--- config.mk ---
export PLATFORM = asap7
export DESIGN_NAME = qspi_flash_op_seq
export DESIGN_NICKNAME = d
export VERILOG_FILES = /design/src/rtl/qspi_flash_op_seq.sv
export SDC_FILE = /design/constraint.sdc
export NUM_CORES = 1
export LEC_CHECK = 0
export BUFFER_PORTS_ARGS = -buffer_cell BUFx2_ASAP7_75t_R
export CAP_MARGIN = 25
export CORE_UTILIZATION = 35
export CORNER = BC
export DETAILED_ROUTE_END_ITERATION = 7
export PLACE_DENSITY = 0.61
export SYNTH_ARGS = -nofsm -noshare
export SYNTH_HDL_FRONTEND = slang
export SYNTH_SLANG_ARGS = --single-unit
export TNS_END_PERCENT = 5
--- constraint.sdc ---
# times in ps, capacitances in fF
create_clock -name clock -period 630 [get_ports clock]
set_input_delay 94.5 -clock clock [delete_from_list [all_inputs] [get_ports clock]]
set_output_delay 94.5 -clock clock [all_outputs]
set_load 3 [all_outputs]
--- src/rtl/qspi_flash_op_seq.sv ---
// Flash erase sequencer: issues WREN, the selected erase instruction, then polls RDSR
// until WIP clears or the poll budget runs out. Owns the command channel for the whole
// operation and reports done/err/last status byte back to the CSR block.
module qspi_flash_op_seq #(
    parameter int unsigned POLL_GAP   = 64,
    parameter int unsigned MAX_POLLS  = 16'hFFFF,
    parameter logic [7:0]  INST_WREN  = 8'h06,
    parameter logic [7:0]  INST_RDSR  = 8'h05,
    parameter logic [7:0]  INST_SER   = 8'h20,
    parameter logic [7:0]  INST_BER32 = 8'h52,
    parameter logic [7:0]  INST_BER64 = 8'hD8,
    parameter logic [7:0]  INST_CER   = 8'hC7
) (
    input  logic        clock,
    input  logic        rst_n,

    // CSR side
    input  logic        io_op_start,
    input  logic [1:0]  io_op_type,
    input  logic [23:0] io_op_addr,
    output logic        io_op_busy,
    output logic        io_op_done,
    output logic        io_op_err,
    output logic [7:0]  io_op_status,

    // Command channel to the QSPI controller
    output logic        io_seq_req_valid,
    input  logic        io_seq_req_ready,
    output logic [7:0]  io_seq_req_inst,
    output logic [23:0] io_seq_req_addr,
    output logic [7:0]  io_seq_req_data_size,
    output logic [7:0]  io_seq_req_data_burstlen,
    input  logic        io_seq_rsp_valid,
    input  logic [7:0]  io_seq_rsp_data
);

    localparam int unsigned      GapW      = (POLL_GAP > 1) ? $clog2(POLL_GAP) : 1;
    localparam logic [GapW-1:0]  GapLast   = GapW'(POLL_GAP - 1);
    localparam logic [15:0]      PollLimit = 16'(MAX_POLLS);

    localparam logic [1:0] OpSer   = 2'd0;
    localparam logic [1:0] OpBer32 = 2'd1;
    localparam logic [1:0] OpBer64 = 2'd2;
    localparam logic [1:0] OpCer   = 2'd3;

    typedef enum logic [3:0] {
        StIdle,
        StWrenReq,
        StWrenWait,
        StErsReq,
        StErsWait,
        StGap,
        StRdsrReq,
        StRdsrWait,
        StDone
    } state_e;

    state_e            state_q, state_d;
    logic [1:0]        type_q, type_d;
    logic [23:0]       addr_q, addr_d;
    logic              err_q, err_d;
    logic [7:0]        status_q, status_d;
    logic [15:0]       poll_cnt_q, poll_cnt_d;
    logic [GapW-1:0]   gap_cnt_q, gap_cnt_d;
    logic [15:0]       poll_inc;

    // Saturating increment: the timeout check fires long before this could wrap.
    assign poll_inc = (poll_cnt_q == 16'hFFFF) ? poll_cnt_q : poll_cnt_q + 16'd1;

    // State register.
    always_ff @(posedge clock or negedge rst_n) begin
        if (!rst_n) begin
            state_q <= StIdle;
        end else begin
            state_q <= state_d;
        end
    end

    // Operation context, poll/gap counters and software-visible status.
    always_ff @(posedge clock or negedge rst_n) begin
        if (!rst_n) begin
            type_q     <= OpSer;
            addr_q     <= 24'h0;
            err_q      <= 1'b0;
            status_q   <= 8'h00;
            poll_cnt_q <= 16'h0;
            gap_cnt_q  <= '0;
        end else begin
            type_q     <= type_d;
            addr_q     <= addr_d;
            err_q      <= err_d;
            status_q   <= status_d;
            poll_cnt_q <= poll_cnt_d;
            gap_cnt_q  <= gap_cnt_d;
        end
    end

    // Next-state and datapath update; responses outside the WAIT states fall through.
    always_comb begin
        state_d    = state_q;
        type_d     = type_q;
        addr_d     = addr_q;
        err_d      = err_q;
        status_d   = status_q;
        poll_cnt_d = poll_cnt_q;
        gap_cnt_d  = gap_cnt_q;

        unique case (state_q)
            StIdle: begin
                if (io_op_start) begin
                    state_d    = StWrenReq;
                    type_d     = io_op_type;
                    addr_d     = io_op_addr;
                    err_d      = 1'b0;
                    poll_cnt_d = 16'h0;
                end
            end
            // valid is decoded high in every REQ state, so ready alone completes it
            StWrenReq: begin
                if (io_seq_req_ready) begin
                    state_d = StWrenWait;
                end
            end
            StWrenWait: begin
                if (io_seq_rsp_valid) begin
                    state_d = StErsReq;
                end
            end
            StErsReq: begin
                if (io_seq_req_ready) begin
                    state_d = StErsWait;
                end
            end
            StErsWait: begin
                if (io_seq_rsp_valid) begin
                    state_d   = StGap;
                    gap_cnt_d = '0;
                end
            end
            StGap: begin
                if (gap_cnt_q == GapLast) begin
                    state_d = StRdsrReq;
                end else begin
                    gap_cnt_d = gap_cnt_q + 1'b1;
                end
            end
            StRdsrReq: begin
                if (io_seq_req_ready) begin
                    state_d = StRdsrWait;
                end
            end
            StRdsrWait: begin
                if (io_seq_rsp_valid) begin
                    status_d   = io_seq_rsp_data;
                    poll_cnt_d = poll_inc;
                    if (!io_seq_rsp_data[0]) begin
                        state_d = StDone;
                    end else if (poll_inc >= PollLimit) begin
                        state_d = StDone;
                        err_d   = 1'b1;
                    end else begin
                        state_d   = StGap;
                        gap_cnt_d = '0;
                    end
                end
            end
            StDone: begin
                state_d = StIdle;
            end
            default: begin
                state_d = StIdle;
            end
        endcase
    end

    // Outputs decoded from registered state only; payload is held constant per REQ state.
    always_comb begin
        io_seq_req_valid         = 1'b0;
        io_seq_req_inst          = 8'h00;
        io_seq_req_addr          = 24'h0;
        io_seq_req_data_size     = 8'h00;
        io_seq_req_data_burstlen = 8'h00;
        io_op_busy               = (state_q != StIdle);
        io_op_done               = (state_q == StDone);
        io_op_err                = err_q;
        io_op_status             = status_q;

        unique case (state_q)
            StWrenReq: begin
                io_seq_req_valid = 1'b1;
                io_seq_req_inst  = INST_WREN;
            end
            StErsReq: begin
                io_seq_req_valid = 1'b1;
                unique case (type_q)
                    OpSer: begin
                        io_seq_req_inst = INST_SER;
                        io_seq_req_addr = addr_q;
                    end
                    OpBer32: begin
                        io_seq_req_inst = INST_BER32;
                        io_seq_req_addr = addr_q;
                    end
                    OpBer64: begin
                        io_seq_req_inst = INST_BER64;
                        io_seq_req_addr = addr_q;
                    end
                    OpCer: begin
                        // chip erase carries no address
                        io_seq_req_inst = INST_CER;
                        io_seq_req_addr = 24'h0;
                    end
                endcase
            end
            StRdsrReq: begin
                io_seq_req_valid         = 1'b1;
                io_seq_req_inst          = INST_RDSR;
                io_seq_req_data_burstlen = 8'h01;
            end
            default: begin
            end
        endcase
    end

endmodule

Word-level counts from Yosys, hierarchy flattened
Cells that the tools add are included.

Input bits: 39. Flip-flop bits (word level): 61. Output and inout port bits: 60.

Order comparisons: 1. Reductions and logical operators: 13. $add $sub $neg: 2. Muxes and demuxes: 32. Equality and inequality tests: 25.

Operators by type and width (number): $mux W16 (3); $pmux W24 S2 (1); $mux W4 (10); $pmux W16 S2 (1); $pmux W4 S8 (1); $pmux W8 S4 (1); $mux W6 (5); $mux W24 (1); $ne A2 B2 Y1 const B (12); $pmux W8 S3 (1); $pmux W6 S3 (1); $add A16 B1 Y16 const B (1); $eq A16 B16 Y1 const B (1); $eq A4 B3 Y1 const B (4); $ge A16 B16 Y1 const B (1); $eq A4 B2 Y1 const B (2); $reduce_and A8 Y1 (1); $add A6 B1 Y6 const B (1); $eq A6 B6 Y1 const B (1); $mux W1 (6); $reduce_and A6 Y1 (1); $reduce_or A3 Y1 (2); $reduce_and A5 Y1 (1); $eq A2 B2 Y1 const B (2); other kinds (11) (12).

Logic depth before layout (Yosys ltp)
Gate-level depths: netlist of run 1.

Depth after elaboration: 7. Depth in mapped cells: 9. Mapped depth without buffers: 7.

Worst setup path after synthesis of run 1
No wires, ideal clock.

Path type: reg-to-output. Start point: register state_q[1]. End point: output io_seq_req_addr[10]. Arrival time: 173.2 ps. Buffers on the path: 2. Slack: 362.3 ps. Data required time: 535.5 ps. Cell stages (with the launch flop): 7. Cells stage by stage: DFFASRHQNx1 > BUFx2 > NOR2x1 > AND2x2 > OAI21x1 > BUFx2 > NOR2x1.

Cells in the longest elaborated chain, start to end: 2.

Ends and longest elaborated chain: start: declaration (RTL line 58) `state_e state_q, state_d;`; start signal: assignment (RTL line 73) `state_q <= StIdle;`; start signal: assignment (RTL line 75) `state_q <= state_d;`; $eq A4 B2 Y1 (RTL line 188) `unique case (state_q)`; $mux W24 (RTL line 188); end: declaration (RTL line 30) `output logic [23:0] io_seq_req_addr,`.

No other way between the ends.

Worst setup path in the final report of run 1
Start point: register state_q[1]. End point: output io_seq_req_addr[16].

The elaborated chain is that of the path after synthesis.

==> flow_summary_export.csv, run 1 <==
group,metric,value,unit
critical_path,crit_type,"reg2out",
clocking,ctsLongestPathBuffers,2,
sta,finalHoldViolations,0,
global_routing,grt_overflow,0,
clocking,clk_latency,46,ps
flow_run,drv_cap,0,
place,placed_cell_area,61.9,µm²
route,drt_first_pass_iters,3,
yosys,synth_seq_cells,61,
status,run_status,"complete, no violations",
yosys,netlist_area,52.9,µm²
pwr,p_leak,29.2,nW
floorplanning,start_util,35.5,%
sta,rsz0062_at_grt,"false",
clocking,cts_setup_buffers,0,
hold_path,hold_path_class,"reg2reg",
hold_path,holdPathEnd,"poll_cnt_q[15]",
yosys,avgSynthCellArea,0.138,µm²
clocking,post_cts_resized,0,
yosys,synthFlopType,"DFFASRHQNx1",
critical_path,end_kind,"output pin",
route,drc,0,
cells_and_area,diodes,0,
pwr,p_per_area,12100,mW/mm²
yosys,synthTopCellsByCount,"DFFASRHQNx1 (61), NOR2x1 (61), AO21x1 (47), BUFx2 (34), INVx1 (33)",
global_routing,grt_pass1_wl,1770,µm
critical_path,r2r_slack,296,ps
critical_path,ff2ff_path_depth,7,
floorplanning,die_width,14.3,µm
global_routing,grt_start_max_net_pins,62,
floorplanning,core_area,149,µm²
yosys,synth_top_area_cell,"DFFASRHQNx1",
hold_path,worstHoldStart,"poll_cnt_q[15]",
yosys,synth_top_area_share,43.7,%
place,hpwl,822,µm
clocking,root_buffer,"BUFx4",
global_routing,grt_use_total,6.60,%
pwr,combinationalPowerShare,47.6,%
yosys,syn_inst,385,
cells_and_area,synthToLayoutAreaGrowth,20.5,%
critical_path,required,536,ps
yosys,yosysSeqAreaShare,43.7,%
route,vias,3810,
yosys,ys_top_cells_by_area,"DFFASRHQNx1 (44%), NOR2x1 (10%), AO21x1 (7.8%)",
sta,relSlewSlack,32.7,%
floorplanning,rows,45,
pwr,irDropWorstVdd,2150,µV
yosys,ys_async_sr_fraction,100,%
critical_path,cp_max_fo,24,
pwr,p_int,463,µW
pwr,power_switching_share,40.2,%
sta,whs,42.2,ps
route,wirelength,1090,µm
place,io_buffer_count,83,
global_routing,grt_pass1_vias,3658,
clocking,clk_pin_slew,15,ps
place,place.gp.congestion,0.572,
critical_path,regToRegStartpoint,"poll_cnt_q[2]",
floorplanning,die_y,14.3,µm
critical_path,cp-start-kind,"flop",
sta,period_needed,378,ps
hold_path,whs_path_depth,1,
floorplanning,dieArea,204,µm²
yosys,synth.distinct_cells,34,
cells_and_area,final_nets,554,
clocking,cts_tree,"done",
clocking,h-tree-depth,3,
route,wire_per_inst,1.79,µm
pwr,net-switching-power,311,µW
sta,setup_tns,0,ps
pwr,seqPwrFrac,36.5,%
sta,worst_pin_slew,215,ps
sta,final_max_slew_viol_count,0,
sta,skew,3.08,ps
route,drtAntennaViolNets,0,
sta,fmax,2650,MHz
clocking,cts.sinks,61,
cells_and_area,layout-drive-gt1-share,29.6,%
sta,finalCritPeriodShare,60.0,%
route,avgViaCountPerCell,6.25,
clocking,hold_buffers,0,
critical_path,crit_arrival,283,ps
floorplanning,boundaryPins,99,
route,drt_iter0_drc,105,
clocking,cts_made_buffers,9,
pwr,power_frac_clock,15.8,%
critical_path,timing.rr.end,"gap_cnt_q[2]",
yosys,synth-warning-count,1,
cells_and_area,postLayoutCellArea,63.8,µm²
sta,setup_viol,0,
## cell families (layout without fill, tap and decap cells)
kind of cell / Yosys count / after routing / synth area share, %
compound gates: 103 / 103 / 21.6
xor+xnor: 4 / 4 / 1.21
fa+ha+maj: 1 / 1 / 0.248
buf+inv: 71 / 132 / 8.29
flops: 61 / 61 / 43.7
other cells: 2 / 76 / 0.165
simple gates: 143 / 143 / 24.8
## final cells by class
type	count	area (µm²)
Inverter	33	1.44
Fill cell	792	85.1
Clock inverter	2	0.160
Clock buffer	14	1.75
Multi-Input combinational cell	251	25.3
Timing Repair Buffer	83	6.05
Tie cell	76	3.32
Tap cell	90	2.62
Sequential cell	61	23.1
## critical path, cell delays in order, from the launching register on
cell and delay (ps):
DFFASRHQNx1 67, NOR2x1 30, AND2x2 26, OAI21x1 61, NOR2x1 18, BUFx2 21
## stage by stage
step	setup slack, ps	instances	utilization, %	total power [mW]
CTS	253	610	42.8	0.779
finish	252	610	42.8	0.774
detailed placement	303	594	41.6	0.655
global route	237	610	42.8	0.803
floorplan	362	459	-	0.586
global placement	304	594	41.6	0.653
## power by group through the flow
| stage | registers, mW | clock network, mW | logic (mW) |
|---|---|---|---|
| after floorplan | 0.269 | 0 | 0.317 |
| after global placement | 0.286 | 0 | 0.367 |
| after detailed placement | 0.286 | 0 | 0.369 |
| after CTS | 0.283 | 0.125 | 0.371 |
| after global routing | 0.287 | 0.130 | 0.386 |
| final | 0.283 | 0.123 | 0.369 |
## worst max-delay path by stage
stage,from,depth (start not counted),slack [ps],end
after floorplan,state_q[1],6,362,io_seq_req_addr[10]
after global placement,state_q[1],5,304,io_seq_req_addr[22]
after detailed placement,poll_cnt_q[2],7,303,gap_cnt_q[2]
after CTS,state_q[1],5,253,io_seq_req_addr[17]
after global routing,state_q[1],5,237,io_seq_req_addr[21]
final,state_q[1],5,252,io_seq_req_addr[16]
## metal layers
layer	global-route usage, %	part of all wire (%)	vias to the layer above	wire, µm
M1	-	-	1479	-
M2	14.9	40	2043	442
M3	12.9	47	226	514
M4	2.50	8.7	62	95
M5	2.03	3.7	0	40
M6	0	0	0	0
M7	0	0	-	0
## state kept, by name (all words and copies together) (netlist names)
| name | count |
|---|---|
| poll_cnt_q | 16 |
| gap_cnt_q | 6 |
| io_op_status | 8 |
| addr_q | 24 |
| type_q | 2 |
| io_op_err | 1 |
| state_q | 4 |
## cell usage in the layout, fill, tap and decap left out, drive strengths merged, types with 11 or more instances in the layout
master,n
AND2,13
AND3,26
AO21,47
BUF,97
DFFASRHQN,61
INV,35
NOR2,61
OA21,15
OAI21,13
OR2,11
TIEHI,61
TIELO,15
Note: power is estimated with default switching activity, not from simulation.
==> inputs of run 2 (changes only) <==
==> constraint.sdc (replaced) <==
# times in ps, capacitances in fF
create_clock -name clock -period 380 [get_ports clock]
set_input_delay 57 -clock clock [delete_from_list [all_inputs] [get_ports clock]]
set_output_delay 57 -clock clock [all_outputs]
set_load 3 [all_outputs]
==> run 2 against run 1 <==
Total power rose by 66%. Global-route usage grew 0.20 points. Worst hold slack worse by 20 ps. Register-to-register slack worse by 220 ps. Core utilization is 0.31 points higher. Sequential power rose by 66%. First-iteration DRC count is 29% higher. Count of clock-buffer cells in the layout is the same. Sequential share of layout area is 0.26 points lower. Combinational power grew 66%. Largest power group unchanged.
==> flow_summary_export.csv, run 2 (synthesis gave the netlist of run 1 again) <==
group,metric,value,unit
route,drtAntennaViolNets,0,
flow_run,drv_cap,0,
clocking,hold_buffers,0,
clocking,clk_latency,46,ps
floorplanning,core_area,149,µm²
clocking,root_buffer,"BUFx4",
global_routing,grt_pass1_wl,1830,µm
sta,setup_tns,0,ps
clocking,clk_pin_slew,16,ps
pwr,finalPower,1.29,mW
sta,skew,3.22,ps
cells_and_area,postLayoutCellArea,64.3,µm²
floorplanning,rows,45,
global_routing,grt_use_total,6.80,%
route,wire_per_inst,1.84,µm
floorplanning,start_util,35.5,%
hold_path,worstHoldStart,"io_op_addr[12]",
hold_path,holdPathEnd,"addr_q[12]",
sta,worst_pin_slew,223,ps
hold_path,hold_path_class,"in2reg",
floorplanning,boundaryPins,99,
sta,fmax,3000,MHz
critical_path,ff2ff_path_depth,7,
cells_and_area,most-common-layout-cells,"BUFx2 (84), NOR2x1 (61), DFFASRHQNx1 (61), TIEHIx1 (61), AO21x1 (47)",
route,drc,0,
cells_and_area,fin_util,43.2,%
clocking,cts_setup_buffers,0,
place,hpwl,833,µm
global_routing,grt_overflow,0,
place,placed_cell_area,62.4,µm²
sta,setup_viol,0,
sta,rsz0062_at_grt,"false",
sta,period_needed,333,ps
cells_and_area,largest_reg_flops,24,
floorplanning,die_y,14.3,µm
critical_path,crit_type,"reg2out",
cells_and_area,diodes,0,
sta,final_max_slew_viol_count,0,
clocking,cts_tree,"done",
route,wirelength,1130,µm
clocking,cts.sinks,61,
status,run_status,"complete, no violations",
clocking,ctsLongestPathBuffers,2,
critical_path,end_kind,"output pin",
critical_path,regToRegStartpoint,"poll_cnt_q[7]",
pwr,p_per_area,20000,mW/mm²
route,drt_first_pass_iters,4,
pwr,irDropWorstVdd,3880,µV
cells_and_area,final_nets,558,
route,avgViaCountPerCell,6.43,
critical_path,r2r_slack,77,ps
global_routing,grt_pass1_vias,3708,
place,place.gp.congestion,0.568,
cells_and_area,synthToLayoutAreaGrowth,21.4,%
critical_path,cp-start-kind,"flop",
clocking,cts_made_buffers,9,
floorplanning,dieArea,204,µm²
critical_path,required,323,ps
critical_path,timing.rr.end,"gap_cnt_q[2]",
route,drt_iter0_drc,135,
sta,finalCritPeriodShare,87.6,%
critical_path,crit_arrival,276,ps
clocking,h-tree-depth,3,
hold_path,whs_path_depth,2,
sta,finalHoldViolations,0,
cells_and_area,fillers,783,
cells_and_area,final_common_cell,"BUFx2",
critical_path,cp_max_fo,13,
global_routing,grt_start_max_net_pins,62,
cells_and_area,regMostFlops,"addr_q",
sta,relSlewSlack,30.3,%
sta,whs,22.4,ps
clocking,post_cts_resized,0,
place,io_buffer_count,83,
cells_and_area,layout-drive-gt1-share,30.2,%
floorplanning,die_width,14.3,µm
pwr,p_leak,29.8,nW
route,vias,3948,
-- run 2: cell types whose count changed in the layout (fill, tap and decap cells not counted) --
| cell | change |
|---|---|
| BUFx3 | +2 |
| BUFx6f | +2 |
-- run 2: layout make-up --
cell class	instances	area, µm²	share of cell area [%]
inverter	33	1.44	2.25
tap	90	2.62	4.08
multi-input combinational	251	25.3	39.4
clock inverter	2	0.160	0.249
timing repair buffer	87	6.52	10.1
clock buffer	14	1.75	2.72
sequential	61	23.1	36.0
tie	76	3.32	5.17
-- run 2: worst max-delay path: stages (launching register included) --
cell and delay [ps]:
DFFASRHQNx1 68, NOR2x1 32, AND2x2 27, OAI21x1 37, BUFx6f 32, NOR2x1 9
BUFx2 18
-- run 2: worst max path at each step --
stage	cells after the start	start	endpoint	slack [ps]
floorplan	8	poll_cnt_q[4]	gap_cnt_q[1]	116
global placement	7	poll_cnt_q[7]	gap_cnt_q[2]	89
detailed placement	7	poll_cnt_q[7]	gap_cnt_q[4]	85
CTS	6	state_q[1]	io_seq_req_addr[20]	46
global route	6	state_q[1]	io_seq_req_addr[20]	34
finish	6	state_q[1]	io_seq_req_addr[20]	47
-- run 2: layer usage --
layer	global-route usage (%)	wire length (µm)
M7	0	0
M5	2.29	45
M6	0	0
M2	15.6	462
M3	13.0	528
M4	2.43	93
-- run 2: where the power goes --
| part | leakage, nW | switching (mW) | internal (mW) |
|---|---|---|---|
| sequential | 6.75 | 0.111 | 0.359 |
| combinational | 21.5 | 0.319 | 0.294 |
| clock | 1.53 | 0.0892 | 0.115 |
| total | 29.8 | 0.519 | 0.768 |
-- run 2: stage by stage --
stage,setup WS [ps],cells
after global routing,34.1,614
after CTS,46.4,614
after detailed placement,84.7,598
after floorplan,116,459
final,47.1,614
after global placement,89.2,598
